**src/rtl/seg7_to_bcd_reader.sv**
```systemverilog
// Debounced active-low 7-segment pattern reader: recovers the BCD digit shown,
// flags blank/illegal patterns, strobes on a changed acceptance and counts illegal ones.
module seg7_to_bcd_reader #(
  parameter int STABLE_CYCLES = 4,
  parameter int CNT_W         = 3,
  parameter int ERR_W         = 8
) (
  input  logic             clock,
  input  logic             reset,
  input  logic [6:0]       seg_in,
  output logic [3:0]       bcd_out,
  output logic             valid,
  output logic             blank,
  output logic             err,
  output logic             strobe,
  output logic [ERR_W-1:0] err_count
);

  localparam logic [CNT_W-1:0] CNT_LAST = CNT_W'(STABLE_CYCLES - 1);
  localparam logic [6:0]       SEG_OFF  = 7'h7F;

  typedef enum logic [1:0] {
    S_BLANK  = 2'd0,
    S_SETTLE = 2'd1,
    S_LOCKED = 2'd2
  } state_t;

  state_t           r_state;
  logic [6:0]       r_seg_q1;
  logic [6:0]       r_seg_q2;
  logic [6:0]       r_seg_prev;
  logic [6:0]       r_acc_pat;
  logic [CNT_W-1:0] r_cnt;
  logic [3:0]       r_bcd;
  logic             r_valid;
  logic             r_blank;
  logic             r_err;
  logic             r_strobe;
  logic [ERR_W-1:0] r_err_count;

  logic             w_changed;
  logic             w_is_digit;
  logic             w_is_blank;
  logic [3:0]       w_digit;

  assign w_changed  = (r_seg_q2 != r_seg_prev);
  assign w_is_blank = (r_seg_q2 == SEG_OFF);

  // Inverse of the BCD-to-7-segment driver table, segments {g,f,e,d,c,b,a} active-low
  always_comb begin
    w_is_digit = 1'b1;
    w_digit    = 4'hF;
    case (r_seg_q2)
      7'b100_0000: w_digit = 4'd0;
      7'b111_1001: w_digit = 4'd1;
      7'b010_0100: w_digit = 4'd2;
      7'b011_0000: w_digit = 4'd3;
      7'b001_1001: w_digit = 4'd4;
      7'b001_0010: w_digit = 4'd5;
      7'b000_0010: w_digit = 4'd6;
      7'b111_1000: w_digit = 4'd7;
      7'b000_0000: w_digit = 4'd8;
      7'b001_0000: w_digit = 4'd9;
      default:     w_is_digit = 1'b0;
    endcase
  end

  always_ff @(posedge clock or posedge reset) begin
    if (reset) begin
      r_seg_q1    <= SEG_OFF;
      r_seg_q2    <= SEG_OFF;
      r_seg_prev  <= SEG_OFF;
      r_state     <= S_BLANK;
      r_cnt       <= '0;
      r_acc_pat   <= SEG_OFF;
      r_bcd       <= 4'hF;
      r_valid     <= 1'b0;
      r_blank     <= 1'b1;
      r_err       <= 1'b0;
      r_strobe    <= 1'b0;
      r_err_count <= '0;
    end else begin
      // Two flops resynchronise seg_in; the third holds the previous sample for change detect
      r_seg_q1   <= seg_in;
      r_seg_q2   <= r_seg_q1;
      r_seg_prev <= r_seg_q2;
      r_strobe   <= 1'b0;

      if (w_changed) begin
        r_cnt   <= '0;
        r_state <= S_SETTLE;
      end else if (r_state == S_SETTLE) begin
        if (r_cnt != CNT_LAST) begin
          r_cnt <= r_cnt + 1'b1;
        end else begin
          r_cnt     <= '0;
          r_acc_pat <= r_seg_q2;
          r_strobe  <= (r_seg_q2 != r_acc_pat);
          if (w_is_digit) begin
            r_bcd   <= w_digit;
            r_valid <= 1'b1;
            r_blank <= 1'b0;
            r_err   <= 1'b0;
            r_state <= S_LOCKED;
          end else if (w_is_blank) begin
            r_bcd   <= 4'hF;
            r_valid <= 1'b0;
            r_blank <= 1'b1;
            r_err   <= 1'b0;
            r_state <= S_BLANK;
          end else begin
            r_bcd   <= 4'hF;
            r_valid <= 1'b0;
            r_blank <= 1'b0;
            r_err   <= 1'b1;
            r_state <= S_LOCKED;
            if (r_err_count != {ERR_W{1'b1}}) r_err_count <= r_err_count + 1'b1;
          end
        end
      end else begin
        r_cnt <= '0;
      end
    end
  end

  assign bcd_out   = r_bcd;
  assign valid     = r_valid;
  assign blank     = r_blank;
  assign err       = r_err;
  assign strobe    = r_strobe;
  assign err_count = r_err_count;

endmodule
```
**config.mk**
```make
export PLATFORM = ihp-sg13g2
export DESIGN_NAME = seg7_to_bcd_reader
export DESIGN_NICKNAME = d
export VERILOG_FILES = /design/src/rtl/seg7_to_bcd_reader.sv
export SDC_FILE = /design/constraint.sdc
export NUM_CORES = 1
export LEC_CHECK = 0
export BUFFER_PORTS_ARGS = -buffer_cell sg13g2_buf_4
export CORE_ASPECT_RATIO = 1.25
export CORE_MARGIN = 20
export CORE_UTILIZATION = 51
export CTS_CLUSTER_SIZE = 5
export DETAILED_ROUTE_END_ITERATION = 7
export GPL_ROUTABILITY_DRIVEN = 0
export HOLD_SLACK_MARGIN = 0.03
export PLACE_DENSITY = 0.82
export SLEW_MARGIN = 20
export SYNTH_ARGS = -nofsm -noshare
export SYNTH_HDL_FRONTEND = slang
export SYNTH_SLANG_ARGS = --single-unit
export TNS_END_PERCENT = 5
```
**constraint.sdc**
```tcl
create_clock -name clock -period 1.35 [get_ports clock]
set_clock_uncertainty 0.05 [all_clocks]
set_input_delay 0.2025 -clock clock [delete_from_list [all_inputs] [get_ports clock]]
set_output_delay 0.2025 -clock clock [all_outputs]
set_load 0.005 [all_outputs]
```
**ihp-sg13g2_excerpts/config.mk**
```make
# Excerpt of ihp-sg13g2/config.mk
# The design's config.mk overrides what is set with ?=.
export DONT_USE_CELLS += \
sg13g2_lgcp_1 \
sg13g2_sighold \
sg13g2_slgcp_1 \
sg13g2_dfrbp_2
export IO_PLACER_V ?= Metal2
export IO_PLACER_H ?= Metal3
export CORE_MARGIN ?= 17.5
export PLACE_DENSITY ?= 0.65
export MIN_ROUTING_LAYER    ?= Metal2
export MAX_ROUTING_LAYER    ?= Metal5
```
**ihp-sg13g2_excerpts/tech.lef**
```lef
# Excerpt of ihp-sg13g2/lef/sg13g2_tech.lef
LAYER Metal1
  TYPE ROUTING ;
  DIRECTION HORIZONTAL ;
  PITCH 0.42 ;
  WIDTH 0.16 ;
END Metal1
LAYER Metal2
  TYPE ROUTING ;
  DIRECTION VERTICAL ;
  PITCH 0.48 ;
  WIDTH 0.20 ;
END Metal2
LAYER Metal3
  TYPE ROUTING ;
  DIRECTION HORIZONTAL ;
  PITCH 0.42 ;
  WIDTH 0.20 ;
END Metal3
LAYER Metal4
  TYPE ROUTING ;
  DIRECTION VERTICAL ;
  PITCH 0.48 ;
  WIDTH 0.20 ;
END Metal4
LAYER Metal5
  TYPE ROUTING ;
  DIRECTION HORIZONTAL ;
  PITCH 0.42 ;
  WIDTH 0.20 ;
END Metal5
# Excerpt of ihp-sg13g2/lef/sg13g2_stdcell.lef
SITE CoreSite
  CLASS CORE ;
  SIZE 0.48 BY 3.78 ;
END CoreSite
```
**ihp-sg13g2_excerpts/setRC.tcl**
```tcl
# Excerpt of ihp-sg13g2/setRC.tcl
# Resistance in kohm and capacitance in pF, per um of wire. Final timing uses extracted values instead.
set_layer_rc -layer Metal2 -resistance 2.53519E-03 -capacitance 1.69121E-04
set_layer_rc -layer Metal3 -resistance 1.54329E-03 -capacitance 1.82832E-04
set_layer_rc -layer Metal4 -resistance 6.31424E-04 -capacitance 1.66454E-04
set_layer_rc -layer Metal5 -resistance 6.84051E-04 -capacitance 8.57431E-05
set_wire_rc -signal -resistance 2.07259E-03 -capacitance 1.73072E-04
set_wire_rc -clock -resistance 2.48603E-03 -capacitance 1.44812E-04
```
**ihp-sg13g2_excerpts/cells.lib**
```liberty
/* Excerpt of the cell library that the flow read, with its values unchanged. It holds, for a
   selection of cell families, the type with the most total area after synthesis (run 1). Some cells
   of the worst setup path after synthesis (run 1) are included. Delay tables are given for some
   arcs of that path. Where several tables fit an arc's edges, the slowest sets its delay; tables
   that set no delay on this path are left out. Everything else is left out. */
/* ihp-sg13g2/lib/sg13g2_stdcell_typ_1p20V_25C.lib */
library (sg13g2_stdcell_typ_1p20V_25C) {
  delay_model : table_lookup;
  capacitive_load_unit (1,pf);
  leakage_power_unit : "1pW";
  time_unit : "1ns";
  voltage_unit : "1V";
  nom_temperature : 25;
  nom_voltage : 1.2;
  operating_conditions (sg13g2_stdcell_typ_1p20V_25C) {
    process : 1;
    temperature : 25;
    voltage : 1.2;
  }
  lu_table_template (TIMING_DELAY_7x7ds1) {
    variable_1 : input_net_transition;
    variable_2 : total_output_net_capacitance;
  }
  cell (sg13g2_buf_8) {
    area : 23.5872;
    pin (X) {
      direction : "output";
      function : "A";
      timing () {
        related_pin : "A";
        timing_sense : positive_unate;
        timing_type : combinational;
        cell_rise (TIMING_DELAY_7x7ds1) {
          index_1 ("0.0186, 0.0966, 0.174, 0.3294, 0.6408, 1.263, 2.5074");
          index_2 ("0.001, 0.1872, 0.312, 0.5184, 0.864, 1.44, 2.4");
          values ( \
            "0.0558704, 0.128711, 0.172578, 0.244419, 0.365035, 0.565099, 0.898737", \
            "0.0936785, 0.167695, 0.211413, 0.283443, 0.403843, 0.604508, 0.938082", \
            "0.118276, 0.194256, 0.23788, 0.309986, 0.430223, 0.630608, 0.964049", \
            "0.153844, 0.234287, 0.277558, 0.348997, 0.468887, 0.668695, 1.00243", \
            "0.202884, 0.292883, 0.335451, 0.406911, 0.526009, 0.725633, 1.05896", \
            "0.269509, 0.377137, 0.419155, 0.489546, 0.608051, 0.806617, 1.13888", \
            "0.359444, 0.487487, 0.536873, 0.606497, 0.725066, 0.923544, 1.25452" \
          );
        }
      }
    }
    pin (A) {
      direction : "input";
      capacitance : 0.00856578;
      rise_capacitance : 0.00870885;
      fall_capacitance : 0.00842272;
    }
  }
  cell (sg13g2_dfrbpq_1) {
    area : 48.9888;
    cell_leakage_power : 510.516;
    pin (Q) {
      direction : "output";
      function : "IQ";
    }
    pin (CLK) {
      direction : "input";
      capacitance : 0.00276968;
      rise_capacitance : 0.00296935;
      fall_capacitance : 0.00253673;
    }
    pin (D) {
      direction : "input";
      capacitance : 0.00141962;
      rise_capacitance : 0.00140953;
      fall_capacitance : 0.00142972;
    }
    pin (RESET_B) {
      direction : "input";
      capacitance : 0.00508666;
      rise_capacitance : 0.00509659;
      fall_capacitance : 0.00507838;
    }
    ff (IQ,IQN) {
      clear : "RESET_B'";
      clocked_on : "CLK";
      next_state : "D";
    }
  }
  cell (sg13g2_mux2_1) {
    area : 18.144;
    cell_leakage_power : 246.339;
    pin (X) {
      direction : "output";
      function : "(!S*A0)+(S*A1)";
      timing () {
        related_pin : "S";
        timing_sense : negative_unate;
        timing_type : combinational;
        when : "(A0 * !A1)";
        cell_fall (TIMING_DELAY_7x7ds1) {
          index_1 ("0.0186, 0.0966, 0.174, 0.3294, 0.6408, 1.263, 2.5074");
          index_2 ("0.001, 0.0234, 0.039, 0.0648, 0.108, 0.18, 0.3");
          values ( \
            "0.138607, 0.204684, 0.240811, 0.299048, 0.395457, 0.555442, 0.821987", \
            "0.171992, 0.237997, 0.274246, 0.332492, 0.428918, 0.58914, 0.855724", \
            "0.193266, 0.259153, 0.295551, 0.353757, 0.450214, 0.610351, 0.876965", \
            "0.223782, 0.289763, 0.326061, 0.384371, 0.480781, 0.640974, 0.90745", \
            "0.268417, 0.334422, 0.370815, 0.429111, 0.525507, 0.685743, 0.952196", \
            "0.330238, 0.396961, 0.433315, 0.491585, 0.588106, 0.748273, 1.01484", \
            "0.412935, 0.481315, 0.517845, 0.576458, 0.672935, 0.833431, 1.0999" \
          );
        }
      }
    }
    pin (A0) {
      direction : "input";
      capacitance : 0.00278055;
      rise_capacitance : 0.00282301;
      fall_capacitance : 0.00273808;
    }
    pin (A1) {
      direction : "input";
      capacitance : 0.00288461;
      rise_capacitance : 0.0029269;
      fall_capacitance : 0.00284232;
    }
    pin (S) {
      direction : "input";
      capacitance : 0.00505031;
      rise_capacitance : 0.00509659;
      fall_capacitance : 0.00500403;
    }
  }
  cell (sg13g2_o21ai_1) {
    area : 9.072;
    cell_leakage_power : 126.64;
    pin (Y) {
      direction : "output";
      function : "!((A1+A2)*B1)";
    }
    pin (A1) {
      direction : "input";
      capacitance : 0.00337155;
      rise_capacitance : 0.00346418;
      fall_capacitance : 0.00327892;
    }
    pin (A2) {
      direction : "input";
      capacitance : 0.0033406;
      rise_capacitance : 0.00352754;
      fall_capacitance : 0.00315366;
    }
    pin (B1) {
      direction : "input";
      capacitance : 0.00320963;
      rise_capacitance : 0.00329962;
      fall_capacitance : 0.00311964;
    }
  }
  cell (sg13g2_xnor2_1) {
    area : 14.5152;
    cell_leakage_power : 194.767;
    pin (Y) {
      direction : "output";
      function : "!(A^B)";
    }
    pin (A) {
      direction : "input";
      capacitance : 0.00562179;
      rise_capacitance : 0.00565498;
      fall_capacitance : 0.0055886;
    }
    pin (B) {
      direction : "input";
      capacitance : 0.00508831;
      rise_capacitance : 0.00510961;
      fall_capacitance : 0.00506701;
    }
  }
}
```
Yosys cells after proc, flatten, opt, wreduce, memory -nomap -nowiden
Index checks and enable logic that the tools add are counted.
{ "op_classes": {"add_sub_neg": 2, "n_eq_ne": 16, "mux": 19, "n_bitwise": 4, "n_reduce_logical": 6} }
{ "ops": {"columns": ["cell", "n"], "rows": [
  ["$pmux 4 s10", 1],
  ["$eq 7x7->1 const B", 4],
  ["$eq 7x5->1 const B", 3],
  ["$eq 7x6->1 const B", 2],
  ["$ne 7x7->1", 2],
  ["$mux 2", 5],
  ["$reduce_or 10->1", 1],
  ["$mux 1", 9],
  ["$mux 3", 3],
  ["$add 8x1->8 const B", 1],
  ["$ne 8x8->1 const B", 1],
  ["$eq 7x2->1 const B", 1],
  ["$logic_not 7->1", 1],
  ["$reduce_and 6->1", 1],
  ["$mux 4", 1],
  ["$not 1->1", 4],
  ["$add 3x1->3 const B", 1],
  ["$ne 3x2->1 const B", 1],
  ["$reduce_and 3->1", 1],
  ["$eq 2x1->1 const B", 1],
  ["$ne 2x2->1 const B", 1],
  ["$reduce_and 2->1", 1],
  ["$reduce_bool 2->1", 1]
]} }
{ "word_totals": {"reg_bits": 49, "in_bits": 9, "output_inout_bits": 16, "word_cells": 59} }

Logic depth before layout (Yosys ltp)
Gate-level depths: netlist (run 1).
{ "logic_depth": {"word_depth": 7, "depth_mapped": 8, "depth_no_buf": 6} }

Worst setup path after synthesis (run 1)
Ideal clock, no wire load.
{ "synth_timing": {"kind": "register to register", "startpoint": "register r_seg_q2[0]", "endpoint": "register r_err_count[6] (netlist: err_count[6])", "setup_time_ps": 122, "arrival_ps": 1153, "required_ps": 1178, "slack_ps": 25, "stages_incl_launch_ff": 8, "n_path_buf": 1, "period_less_slack_ps": 1325, "cell_sequence": "dfrbpq_1 -> buf_8 -> xnor2_1 -> nand4_1 -> nor3_2 -> nand2_2 -> nor4_1 -> mux2_1"} }
{ "synth_via": {"elab_chain_len": 5, "word_cells_on_any_way": 18, "classes_between": "eq/ne (11); mux (1); bitwise (3); reduce/logical (3)"} }
{ "synth_lines": {"columns": ["element", "line_no", "text"], "rows": [
  ["from (decl)", "30", "logic [6:0] r_seg_q2;"],
  ["from (signal assigned)", "85", "r_seg_q2 <= r_seg_q1;"],
  ["$eq 7x5->1 (tied with other cells)", "53", "case (r_seg_q2)"],
  ["$reduce_or 10->1 (no source line)", null, null],
  ["$mux 1", "53", null],
  ["$not 1->1 (no source line)", null, null],
  ["$reduce_and 6->1 (no source line) *", null, null],
  ["to (signal assigned)", "117", "if (r_err_count != {ERR_W{1'b1}}) r_err_count <= r_err_count + 1'b1;"],
  ["to (decl)", "39", "logic [ERR_W-1:0] r_err_count;"]
]} }
Mark *: on every way between the ends. The rest lies on a longest branch, timed or not.
A chain may end at the register's enable or synchronous reset.

Worst setup path in the final report (run 1)
{ "layout_timing": {"startpoint": "register r_seg_q2[0]", "endpoint": "register r_err_count[0] (netlist: err_count[0])"} }
The elaborated chain is that of the path after synthesis.

The excerpt's cells in the synthesized netlist (run 1)
{ "synth_cells_by_type": {"columns": ["cell_type", "n", "total_area_um2"], "rows": [
  ["dfrbpq_1", 49, 2400.5],
  ["xnor2_1", 12, 174.2],
  ["mux2_1", 8, 145.2],
  ["o21ai_1", 13, 117.9],
  ["buf_8", 3, 70.8],
  ["types not in the excerpt (24)", 111, 1017.9],
  ["all cells", 196, 3926.4]
]} }

Slew, load and delay along the worst setup path after synthesis (run 1)
Ideal clock, no wire load.
{ "synth_path_start": {"kind": "register to register", "launch_clk_at_ns": 0.0000} }
{ "synth_arcs": {"columns": ["cell_type", "pins", "edges", "in_slew_ns", "fanout", "load_cap_pF", "cell_delay_ns"], "rows": [
  ["dfrbpq_1", "CLK->Q", "rise->rise", 0.0000, 2, 0.0101, 0.1739],
  ["buf_8", "A->X", "rise->rise", 0.0522, 9, 0.0309, 0.0839],
  ["xnor2_1", "A->Y", "rise->rise", 0.0303, 1, 0.0031, 0.0841],
  ["nand4_1", "C->Y", "rise->fall", 0.0585, 2, 0.0109, 0.1716],
  ["nor3_2", "C->Y", "fall->rise", 0.1570, 5, 0.0236, 0.1924],
  ["nand2_2", "A->Y", "rise->fall", 0.1947, 6, 0.0170, 0.1151],
  ["nor4_1", "D->Y", "fall->rise", 0.0895, 1, 0.0051, 0.1429],
  ["mux2_1", "S->X", "rise->fall", 0.1533, 1, 0.0014, 0.1888]
]} }
{ "synth_capture": {"arrival_ns": 1.1527, "required_ns": 1.1781, "slack_ns": 0.0254} }

==> PnR_summary.wiki, run 1 <==
{| class="wikitable"
! Metric !! Value
|-
| Total Wirelength || ~6500 microns
|-
| Achievable frequency || roughly 0.71 GHz
|-
| Smallest hold slack || around 0.14 ns
|-
| Number of well-tap cells placed || 0
|-
| Count of buffer and inverter cells on the critical path || 2
|-
| Startpoint of the most critical register-to-register path || r_seg_q2[0]
|-
| Number of synthesized register bits || approximately 50
|-
| Ys Warns || 1
|-
| Unrepaired setup endpoints after global routing || yes
|-
| Buffers added on ports || 24
|-
| Detailed Routing Iterations Pass 1 || 4
|-
| Crit path required time || between 1 and 1.5 ns
|-
| Delay contributed by the slowest stage of the critical path || approximately 0.22 ns
|-
| Syn nets || 205
|-
| Tightest slew margin relative to the limit || around nine tenths
|-
| Startpoint Class || flip-flop
|-
| Metal4 Routed Length || around 290 microns
|-
| Fraction of layout instances using a drive strength above 1 || between 20 and 25%
|-
| Least-Margin Pin Slew || about 0.24 ns
|-
| Overall die width || about 120 microns
|-
| Number of buffers inserted during clock tree synthesis || 9
|-
| Net total in the final layout || 289
|-
| Height of the die || between 100 and 150 microns
|-
| VDD IR-drop max || ~0.0033 V
|-
| I/O pin cnt || 25
|-
| Area enclosed by the die boundary || around 16,000 sq um
|-
| Depth of the critical timing path with buffers and inverters included || 8
|-
| Kind of end point of the critical path || flip-flop
|-
| Post-layout instance count excluding filler cells || roughly 290
|-
| Root Buffer || sg13g2_buf_4
|-
| Worst Reg-to-Reg Cells || 8
|-
| Power per unit of standard cell area || 541 nW/um^2
|-
| Violated checks || setup timing
|-
| Post-layout worst setup margin || -0.0646 ns
|-
| Clock transition at the register clock pins on the worst setup and hold paths after CTS || about 0.05 ns
|-
| Average wire per standard cell || 22.9 microns
|-
| Cell Rows || 25
|-
| Final setup violation count || 9
|-
| Critical Path Source || r_seg_q2[0]
|-
| Metal2 Routed Length || 3880 microns
|-
| Most common cell after layout, fill and taps aside || sg13g2_dfrbpq_1
|-
| Max-fanout violation count || 0
|-
| Overall via count from detail_route || 1,616
|-
| Number of standard cells after synthesis || slightly below 200
|-
| R2R setup slack || -0.06 ns
|-
| Instance area at placement || approximately 4500 sq um
|-
| DRC violations left || 0
|-
| Worst Hold Class || flip-flop to flip-flop
|-
| Cell family with most CP delay || simple AND/OR/NAND/NOR gates
|-
| R2R Path End || err_count[0]
|-
| Filler Cell Count || 331
|-
| Post-detailed-route count of antenna-violating nets || 0
|-
| Clock buffer depth || 2
|-
| Category of the most critical setup path || flip-flop to flip-flop
|-
| Starting density of the core || around 53%
|-
| Termination of the worst setup path || err_count[0]
|-
| Routed length on Metal3 || roughly 2300 microns
|-
| Core region area || 7390 sq um
|-
| Number of slew-limit violations in the final report || 0
|-
| Leak pwr || 187 nW
|-
| Clk Latency, worst-skew pair || between 0.2 and 0.25 ns
|-
| Post-layout power || between 2 and 3 mW
|-
| Largest net degree at the start of global routing || 9
|-
| Vias in the first global route || approximately 1,600
|-
| Count of maximum capacitance violations || 0
|-
| TritonCTS Sinks || ~50
|-
| Post-DR vias/cell || ~5.7
|-
| Register area share after synthesis || approximately three fifths
|-
| Arr. time, crit path || 1.47 ns
|-
| Antenna diodes || 0
|-
| H-tree levels || 3
|-
| Cell at the slowest stage of the critical path || sg13g2_dfrbpq_2
|-
| Global-route wire length before repair || just over 10,000 microns
|-
| Final worst path period need || 1.41 ns
|-
| Average instance area after synthesis || 20.0 sq um
|-
| Initial antenna violation count || 0
|-
| Run status || finished, violations left
|-
| Count of final hold-check violations || 0
|-
| Number of violations reported at the end of detailed-routing iteration 0 || about 100
|-
| Commonest cells after routing, fill and taps aside || 44 x sg13g2_dfrbpq_1, 38 x sg13g2_buf_1, 34 x sg13g2_buf_4, 28 x sg13g2_inv_1, 15 x sg13g2_nand2_1
|-
| Count of cell types in the netlist || 29
|-
| Crit-path cells || buf_1 -> xnor2_1 -> nand4_1 -> nor3_2 -> nand2_2 -> buf_1 -> nor3_2 -> xor2_1
|-
| Congestion Overflow GR || 0
|-
| Synthesis-to-layout area growth || 26.6%
|-
| TritonCTS clock tree || built
|-
| Synthesized cell area || 3930 sq um
|-
| Global-route usage over all layers || 5.70%
|-
| Cell area after layout || around 5000 sq um
|-
| Tcrit/Tclk final || 105%
|-
| Post-Route Setup TNS || -0.322 ns
|-
| Crit Path Max Fanout || 5
|-
| Hpwl dp || between 4000 and 5000 microns
|-
| Cell Count Post-Placement || between 200 and 300
|}
-- power breakdown --
part           switching (mW)  internal [mW]
sequential             0.0142           1.96
combinational          0.0654         0.0735
clock                   0.313          0.261
total                   0.392           2.30
-- how the worst min path moves through the flow --
stage,from,to,slack [ns],cells past startpoint
finish,r_seg_q1[3],r_seg_q2[3],0.14,0
global route,r_seg_q1[6],r_seg_q2[6],0.15,0
CTS,r_seg_q1[6],r_seg_q2[6],0.15,0
detailed placement,r_seg_q1[6],r_seg_q2[6],0.13,0
global placement,r_seg_q1[4],r_seg_q2[4],0.13,0
floorplan,r_seg_q1[0],r_seg_q2[0],0.13,0
-- area by class of cell --
| type | count | area [sq um] | area share [%] |
|---|---|---|---|
| flip-flops and latches | 49 | 2410 | 48.5 |
| clock inverters | 7 | 38.1 | 0.766 |
| multi-input cells | 116 | 1340 | 26.9 |
| repair buffers | 83 | 943 | 19.0 |
| inverters | 21 | 114 | 2.30 |
| clock buffers | 9 | 131 | 2.63 |
-- state kept, by name, indices dropped and copies added, names as in the netlist --
signal and count:
err_count 8, strobe 1, r_cnt 3, bcd_out 4, blank 1, err 1
r_seg_q1 7, valid 1, r_seg_q2 7, r_state 2, r_acc_pat 7, r_seg_prev 7
-- per-layer routing --
| metal | vias up | track usage [%] | part of all wire, % |
|---|---|---|---|
| Metal1 | 861 | - | - |
| Metal2 | 699 | 16.8 | 60 |
| Metal3 | 56 | 7.16 | 36 |
| Metal4 | 0 | 0 | 4.5 |
| Metal5 | - | 0 | 0 |
-- what timing repair did --
item | CTS | global route
setup endpoints to repair | 14 | 17
hold buffers | 7 | 0
pin swaps | 5 | 8
cloned | 0 | 0
hold endpoints to repair | 7 | 0
resized for setup | 10 | 11
setup buffers | 2 | 2
-- cell usage after synthesis --
cell / count / area share [%]
sg13g2_inv_1: 21 / 2.9
sg13g2_and3_1: 1 / 0.32
sg13g2_nor3_2: 1 / 0.42
sg13g2_mux2_1: 8 / 3.7
sg13g2_xnor2_1: 12 / 4.4
sg13g2_nor4_1: 6 / 1.7
sg13g2_buf_8: 3 / 1.8
sg13g2_buf_2: 3 / 0.69
sg13g2_or3_1: 1 / 0.32
sg13g2_nand2_1: 15 / 2.8
sg13g2_nand4_1: 5 / 1.4
sg13g2_nor2_2: 1 / 0.28
sg13g2_dfrbpq_1: 49 / 61
sg13g2_nand2_2: 1 / 0.28
sg13g2_or2_1: 1 / 0.23
sg13g2_nor3_1: 6 / 1.4
sg13g2_xor2_1: 9 / 3.3
sg13g2_nand2b_1: 8 / 1.8
sg13g2_nor2b_1: 1 / 0.23
sg13g2_nand3_1: 7 / 1.6
sg13g2_or4_1: 1 / 0.37
sg13g2_buf_4: 3 / 1.1
sg13g2_o21ai_1: 13 / 3.0
sg13g2_a21oi_1: 6 / 1.4
sg13g2_nor2_1: 6 / 1.1
sg13g2_nand3b_1: 2 / 0.65
sg13g2_buf_1: 1 / 0.18
sg13g2_and2_1: 3 / 0.69
sg13g2_a221oi_1: 2 / 0.74
-- per-stage QoR --
step / setup slack [ns] / utilization, %
3_3_place_gp: -0.0382 / 61.0
2_1_floorplan: 0.0254 / -
6_report: -0.0646 / 67.2
5_1_grt: -0.166 / 67.2
4_1_cts: 0.000819 / 65.6
3_5_place_dp: -0.130 / 61.0
-- logic make-up after synthesis --
group,after synthesis,synth area share [%]
AND/OR/NAND/NOR,66,15.6
flip-flops,49,61.1
buffers and inverters,31,6.70
AO/OA/AOI/OAI,21,5.13
XOR/XNOR,21,7.76
multiplexers,8,3.70
Note: power is estimated with default switching activity, not from simulation.
==> run 2, diff against run 1 <==
--- a/config.mk
+++ b/config.mk
@@ -13,4 +13,5 @@
 export DETAILED_ROUTE_END_ITERATION = 7
 export GPL_ROUTABILITY_DRIVEN = 0
+export GPL_TIMING_DRIVEN = 0
 export HOLD_SLACK_MARGIN = 0.03
 export PLACE_DENSITY = 0.82
==> constraint.sdc (replaced) <==
create_clock -name clock -period 1.35 [get_ports clock]
set_clock_uncertainty 0.05 [all_clocks]
set_input_delay 0.135 -clock clock [delete_from_list [all_inputs] [get_ports clock]]
set_output_delay 0.135 -clock clock [all_outputs]
set_load 0.005 [all_outputs]
==> run 2 against run 1 <==
Effect of this change: the flow still finishes with violations (setup timing); sequential cell count unchanged; critical path type unchanged; setup slack worse by 0.068 ns; highest routed layer is now Metal5; sequential power about the same; combinational power up 23%; largest power group unchanged.
==> PnR_summary.wiki, run 2 (synthesized netlist as in run 1, its figures left out) <==
{| class="wikitable"
! Metric !! Value
|-
| Crit-path cells || buf_8 -> buf_16 -> xnor2_1 -> nand4_1 -> buf_2 -> nor3_2 -> nand2_2 -> nor4_2 -> mux2_1
|-
| Metal4 Routed Length || between 300 and 400 microns
|-
| Final setup violation count || 15
|-
| Tightest slew margin relative to the limit || between 90% and 100%
|-
| VDD IR-drop max || 0.00526 V
|-
| Clock buffer depth || 2
|-
| Post-detailed-route count of antenna-violating nets || 0
|-
| Kind of end point of the critical path || flip-flop
|-
| Cell Rows || 25
|-
| Max reg flops || 8
|-
| Power per unit of standard cell area || between 500 and 600 nW/um^2
|-
| Commonest cells after routing, fill and taps aside || 43 x sg13g2_dfrbpq_1, 36 x sg13g2_buf_1, 35 x sg13g2_buf_4, 28 x sg13g2_inv_1, 15 x sg13g2_nand2_1
|-
| Unrepaired setup endpoints after global routing || yes
|-
| Filler Cell Count || 304
|-
| Number of buffers inserted during clock tree synthesis || 9
|-
| Core region area || between 7000 and 8000 sq um
|-
| Initial antenna violation count || 0
|-
| I/O pin cnt || 25
|-
| Area enclosed by the die boundary || between 15,000 and 20,000 sq um
|-
| Average wire per standard cell || between 20 and 25 microns
|-
| Smallest hold slack || 0.147 ns
|-
| Starting density of the core || a little over half
|-
| Delay contributed by the slowest stage of the critical path || 0.20 ns
|-
| Metal2 Routed Length || between 3000 and 4000 microns
|-
| Global-route wire length before repair || around 10,000 microns
|-
| H-tree levels || 3
|-
| Startpoint of the most critical register-to-register path || r_seg_q2[5]
|-
| Achievable frequency || 0.675 GHz
|-
| Count of buffer and inverter cells on the critical path || 3
|-
| Number of violations reported at the end of detailed-routing iteration 0 || 54
|-
| Net total in the final layout || about 290
|-
| Crit path required time || roughly 1.4 ns
|-
| Post-layout worst setup margin || -0.132 ns
|-
| TritonCTS Sinks || approximately 50
|-
| Count of final hold-check violations || 0
|-
| Hpwl dp || ~4200 microns
|-
| Worst Hold Class || flip-flop to flip-flop
|-
| Overall die width || ~120 microns
|-
| Arr. time, crit path || roughly 1.6 ns
|-
| Synthesis-to-layout area growth || 31.7%
|-
| Number of slew-limit violations in the final report || 0
|-
| Largest net degree at the start of global routing || 9
|-
| Global-route usage over all layers || under 10%
|-
| Utilization after layout || 70.0%
|-
| Clock transition at the register clock pins on the worst setup and hold paths after CTS || about 0.050 ns
|-
| Startpoint Class || flip-flop
|-
| Vias in the first global route || between 1,500 and 2,000
|-
| Post-DR vias/cell || 5.73
|-
| Detailed Routing Iterations Pass 1 || 4
|-
| Antenna diodes || 0
|-
| Tcrit/Tclk final || 110%
|-
| Total Wirelength || between 6000 and 7000 microns
|-
| Count of maximum capacitance violations || 0
|-
| Overall via count from detail_route || approximately 1,700
|-
| Root Buffer || sg13g2_buf_4
|-
| DRC violations left || 0
|-
| Critical Path Source || r_seg_q2[5]
|-
| Most common cell after layout, fill and taps aside || sg13g2_dfrbpq_1
|-
| Run status || finished, violations left
|-
| TritonCTS clock tree || built
|-
| Clk Latency, worst-skew pair || 0.23 ns
|-
| Max-fanout violation count || 0
|-
| Buffers added on ports || 24
|-
| Routed length on Metal3 || 2510 microns
|-
| Worst slack after detailed placement || -0.448 ns
|-
| Fraction of layout instances using a drive strength above 1 || between 20% and 30%
|-
| Startpoint of the tightest hold check path || r_seg_q1[5]
|-
| Violated checks || setup timing
|-
| Category of the most critical setup path || flip-flop to flip-flop
|-
| Post-layout power || around 2.7 mW
|-
| Congestion Overflow GR || 0
|-
| Height of the die || approximately 140 microns
|-
| Least-Margin Pin Slew || between 0.2 and 0.25 ns
|-
| Number of well-tap cells placed || 0
|-
| Leak pwr || approximately 180 nW
|-
| Cell Count Post-Placement || between 200 and 250
|-
| Post-layout instance count excluding filler cells || approximately 290
|-
| Cell family with most CP delay || simple AND/OR/NAND/NOR gates
|-
| Cell at the slowest stage of the critical path || sg13g2_dfrbpq_2
|-
| Final worst path period need || 1.48 ns
|-
| Crit Path Max Fanout || 8
|}
[run 2: cell types whose count changed in the layout (fill, tap and decap cells not counted), sizes merged]
cell  change
buf       +3
[run 2: layout make-up]
| type | count | area, sq um | area share (%) |
|---|---|---|---|
| Buffer | 6 | 94.3 | 1.82 |
| Clock buffer | 9 | 131 | 2.53 |
| Clock inverter | 7 | 38.1 | 0.737 |
| Inverter | 21 | 114 | 2.21 |
| Multi-Input combinational cell | 116 | 1350 | 26.0 |
| Sequential cell | 49 | 2410 | 46.6 |
| Timing Repair Buffer | 80 | 1040 | 20.1 |
[run 2: layer usage]
layer	GRT usage [%]	up-vias	share of wire, %
Metal1	-	864	-
Metal5	0	-	0.18
Metal4	0.344	2	5.2
Metal3	7.57	64	38
Metal2	15.7	721	57
[run 2: report_power, final]
part           internal (mW)  switching, mW  total, mW
clock                  0.261          0.312      0.573
combinational         0.0945         0.0767      0.171
sequential              1.97         0.0106       1.98
total                   2.32          0.400       2.72
[run 2: worst paths after layout]
path / endpoint / slack (ns) / cells past startpoint
max: err_count[6] / -0.13 / 9
min: r_seg_q2[5] / 0.15 / 0
max reg2reg: err_count[6] / -0.13 / 9
min reg2reg: r_seg_q2[5] / 0.15 / 0
max in group asynchronous: r_seg_q1[5] / 0.43 / 5
min in group asynchronous: r_acc_pat[5] / 0.27 / 3
[run 2: timing repair]
action	CTS	global route
hold buffers	7	0
gates resized for setup	39	12
pin swaps	12	9
hold endpoints to repair	7	0
setup buffers	36	0
gates cloned	0	0
endpoints found under the setup margin	27	24
[run 2: stage by stage]
stage | TNS [ns] | instance area [sq um]
2_1_floorplan | 0 | 3930
3_3_place_gp | -12.38 | 4270
3_5_place_dp | -6.64 | 4380
4_1_cts | -0.593 | 5090
5_1_grt | -2.93 | 5170
6_report | -1.34 | 5170
==> run 3, diff against run 2 <==
Settings changed: CORE_UTILIZATION 51 to 53, CTS_BUF_LIST set to sg13g2_buf_4 sg13g2_buf_8, PLACE_DENSITY 0.82 to 0.85.
==> run 3 against run 2 <==
Effect of this change: the flow still finishes with violations (setup timing); fmax fell by 2.0%; sequential power barely moved; non-clock buffer count rose by 14; sequential cell count did not move; via count rose by 6.4%; global-route usage rose by 0.54 points; final cell count rose by 4.9%; critical endpoint is now bcd_out[1]; highest routed layer unchanged.
==> PnR_summary.wiki, run 3 (synthesized netlist as in run 1, its figures left out) <==
{| class="wikitable"
! Metric !! Value
|-
| VDD IR-drop max || about 0.012 V
|-
| Count of final hold-check violations || 0
|-
| Cell at the slowest stage of the critical path || sg13g2_dfrbpq_2
|-
| Root Buffer || sg13g2_buf_4
|-
| TritonCTS Sinks || 49
|-
| Clock transition at the register clock pins on the worst setup and hold paths after CTS || roughly 0.040 ns
|-
| Global-route wire length before repair || between 10,000 and 15,000 microns
|-
| Arr. time, crit path || between 1.5 and 2 ns
|-
| Startpoint of the most critical register-to-register path || r_seg_q2[5]
|-
| Count of maximum capacitance violations || 0
|-
| Worst slack after detailed placement || -0.495 ns
|-
| Crit Path Max Fanout || 8
|-
| Max-fanout violation count || 0
|-
| Overall via count from detail_route || between 1,500 and 2,000
|-
| Worst Reg-to-Reg Cells || 16
|-
| Tcrit/Tclk final || 112%
|-
| Overall die width || 117 microns
|-
| Cell Rows || 24
|-
| Leak pwr || roughly 160 nW
|-
| Height of the die || ~140 microns
|-
| Utilization after layout || around three quarters
|-
| Kind of end point of the critical path || flip-flop
|-
| R2R Path End || bcd_out[1]
|-
| Area enclosed by the die boundary || ~16,000 sq um
|-
| Global-route usage over all layers || 6.18%
|-
| Antenna diodes || 0
|-
| Number of violations reported at the end of detailed-routing iteration 0 || about 110
|-
| Net total in the final layout || 306
|-
| DRC violations left || 0
|-
| Filler Cell Count || ~250
|-
| Startpoint Class || flip-flop
|-
| Detailed Routing Iterations Pass 1 || 4
|-
| TritonCTS clock tree || built
|-
| Delay contributed by the slowest stage of the critical path || around 0.19 ns
|-
| Metal4 Routed Length || 838 microns
|-
| Area of all sequential standard cells || approximately 2400 sq um
|-
| Max reg flops || 8
|-
| Category of the most critical setup path || flip-flop to flip-flop
|-
| Switching share of power || around 14%
|-
| Final setup violation count || 14
|-
| Clock network power share || 20.7%
|-
| Post-DR vias/cell || approximately 5.8
|-
| Most numerous cell on the critical path || sg13g2_buf_1
|-
| Achievable frequency || 0.661 GHz
|-
| Final worst path period need || about 1.5 ns
|-
| Number of slew-limit violations in the final report || 0
|-
| Hold Path Cell Cnt || 0
|-
| Average wire per standard cell || 24.2 microns
|-
| Startpoint of the tightest hold check path || r_seg_q1[6]
|-
| Synthesis-to-layout area growth || 34.4%
|-
| Initial antenna violation count || 0
|-
| I/O pin cnt || 25
|-
| Metal2 Routed Length || ~3800 microns
|-
| Post-layout worst setup margin || -0.163 ns
|-
| Congestion Overflow GR || 0
|-
| Number of well-tap cells placed || 0
|-
| H-tree levels || 3
|-
| Crit path required time || about 1.4 ns
|-
| Vias in the first global route || ~1,700
|-
| Most common cell after layout, fill and taps aside || sg13g2_buf_1
|-
| Internal power contribution || about 2.3 mW
|-
| Violated checks || setup timing
|-
| Starting density of the core || a little under three fifths
|-
| Number of buffers inserted during clock tree synthesis || 9
|-
| Switching Power || 0.392 mW
|-
| Instance area at placement || around 4400 sq um
|-
| Cell area after layout || 5280 sq um
|-
| Post-layout power || between 2 and 3 mW
|-
| Unrepaired setup endpoints after global routing || yes
|-
| Area of the multi-input gates || approximately 1400 sq um
|-
| Core region area || between 6000 and 7000 sq um
|-
| Hpwl dp || around 4300 microns
|-
| Least-Margin Pin Slew || around 0.24 ns
|-
| Commonest cells after routing, fill and taps aside || 51 x sg13g2_buf_1, 43 x sg13g2_dfrbpq_1, 34 x sg13g2_buf_4, 28 x sg13g2_inv_1, 14 x sg13g2_nand2_1
|-
| Combinational fraction of design power || 6.6%
|-
| Clock buffer depth || 2
|-
| Fraction of layout instances using a drive strength above 1 || about a quarter
|-
| R2R setup slack || -0.16 ns
|-
| Clk Latency, worst-skew pair || about 0.23 ns
|-
| Sequential cell fraction of total power || between 70% and 80%
|-
| Count of buffer and inverter cells on the critical path || 11
|-
| Buffers added on ports || 24
|-
| Tightest slew margin relative to the limit || 90.6%
|-
| Hold Crit Endpoint || r_seg_q2[6]
|-
| Run status || finished, violations left
|-
| Largest net degree at the start of global routing || 9
|-
| Power per unit of standard cell area || around 510 nW/um^2
|-
| Routed length on Metal3 || 2700 microns
|-
| Cell family with most CP delay || buffers and inverters
|-
| Crit-path cells || buf_8 -> buf_16 -> nand2b_1 -> buf_2 -> buf_2 -> buf_1 -> buf_1 -> buf_1 -> buf_1 -> buf_1 -> buf_1 -> buf_1 -> a21oi_2 -> nand2_2 -> nand4_1 -> o21ai_1
|-
| Total Wirelength || about 7300 microns
|-
| Post-detailed-route count of antenna-violating nets || 0
|-
| Worst Hold Class || flip-flop to flip-flop
|}
==> run 3: cell types whose count changed in the layout (fill, tap and decap cells not counted), sizes merged <==
cell	before	now
buf	88	102
==> run 3: stage by stage <==
stage          TNS, ns  hold WS, ns  std cells
6_report         -1.24        0.147        302
5_1_grt          -2.75        0.152        302
4_1_cts         -0.776        0.149        282
3_5_place_dp     -6.52        0.136        236
3_3_place_gp    -12.27        0.134        220
2_1_floorplan        0        0.134        196
==> run 3: how the worst max path moves through the flow <==
stage | start | endpoint | cells after the start
after floorplan | r_seg_q2[0] | err_count[6] | 7
after detailed placement | r_seg_q2[6] | err_count[6] | 8
final | r_seg_q2[5] | bcd_out[1] | 16
after global routing | r_seg_q2[5] | bcd_out[1] | 16
after CTS | r_seg_q2[4] | err_count[2] | 10
after global placement | reset | r_acc_pat[6] | 2
==> run 3: layer usage <==
metal   track usage (%)  vias up  part of all wire, %
Metal2             17.7      749                   51
Metal3             7.96      111                   37
Metal4            0.680        3                   11
Metal5                0        -                 0.34
Metal1                -      893                    -
==> run 3: layout make-up <==
class	count	share of cell area, %
multi-input cells	116	25.7
repair buffers	93	20.8
clock buffers	9	2.48
plain buffers	7	2.41
clock inverters	7	0.722
flip-flops and latches	49	45.7
inverters	21	2.17
==> run 3: power groups by stage <==
stage                     registers (mW)  logic [mW]  clock network [mW]
final                               1.98       0.179               0.561
after global placement              1.99       0.102                   0
after global routing                1.97       0.193               0.633
after CTS                           1.97       0.162               0.583
after detailed placement            1.99       0.115                   0
after floorplan                     1.99      0.0764                   0
==> run 3: worst register-to-register path, stage by stage, from the launching register on <==
cell             delay, ns
sg13g2_dfrbpq_2       0.19
sg13g2_buf_8          0.08
sg13g2_buf_16         0.07
sg13g2_nand2b_1       0.12
sg13g2_buf_2          0.10
sg13g2_buf_2          0.07
sg13g2_buf_1          0.07
sg13g2_buf_1          0.08
sg13g2_buf_1          0.08
sg13g2_buf_1          0.08
sg13g2_buf_1          0.07
sg13g2_buf_1          0.06
sg13g2_buf_1          0.07
sg13g2_a21oi_2        0.07
sg13g2_nand2_2        0.06
sg13g2_nand4_1        0.04
sg13g2_o21ai_1        0.05
==> run 3: what timing repair did <==
item	CTS	global route
setup buffers	26	22
resized for setup	39	14
cloned	0	0
hold endpoints to repair	7	0
endpoints found under the setup margin	25	24
hold buffers	7	0
pin swaps	14	18
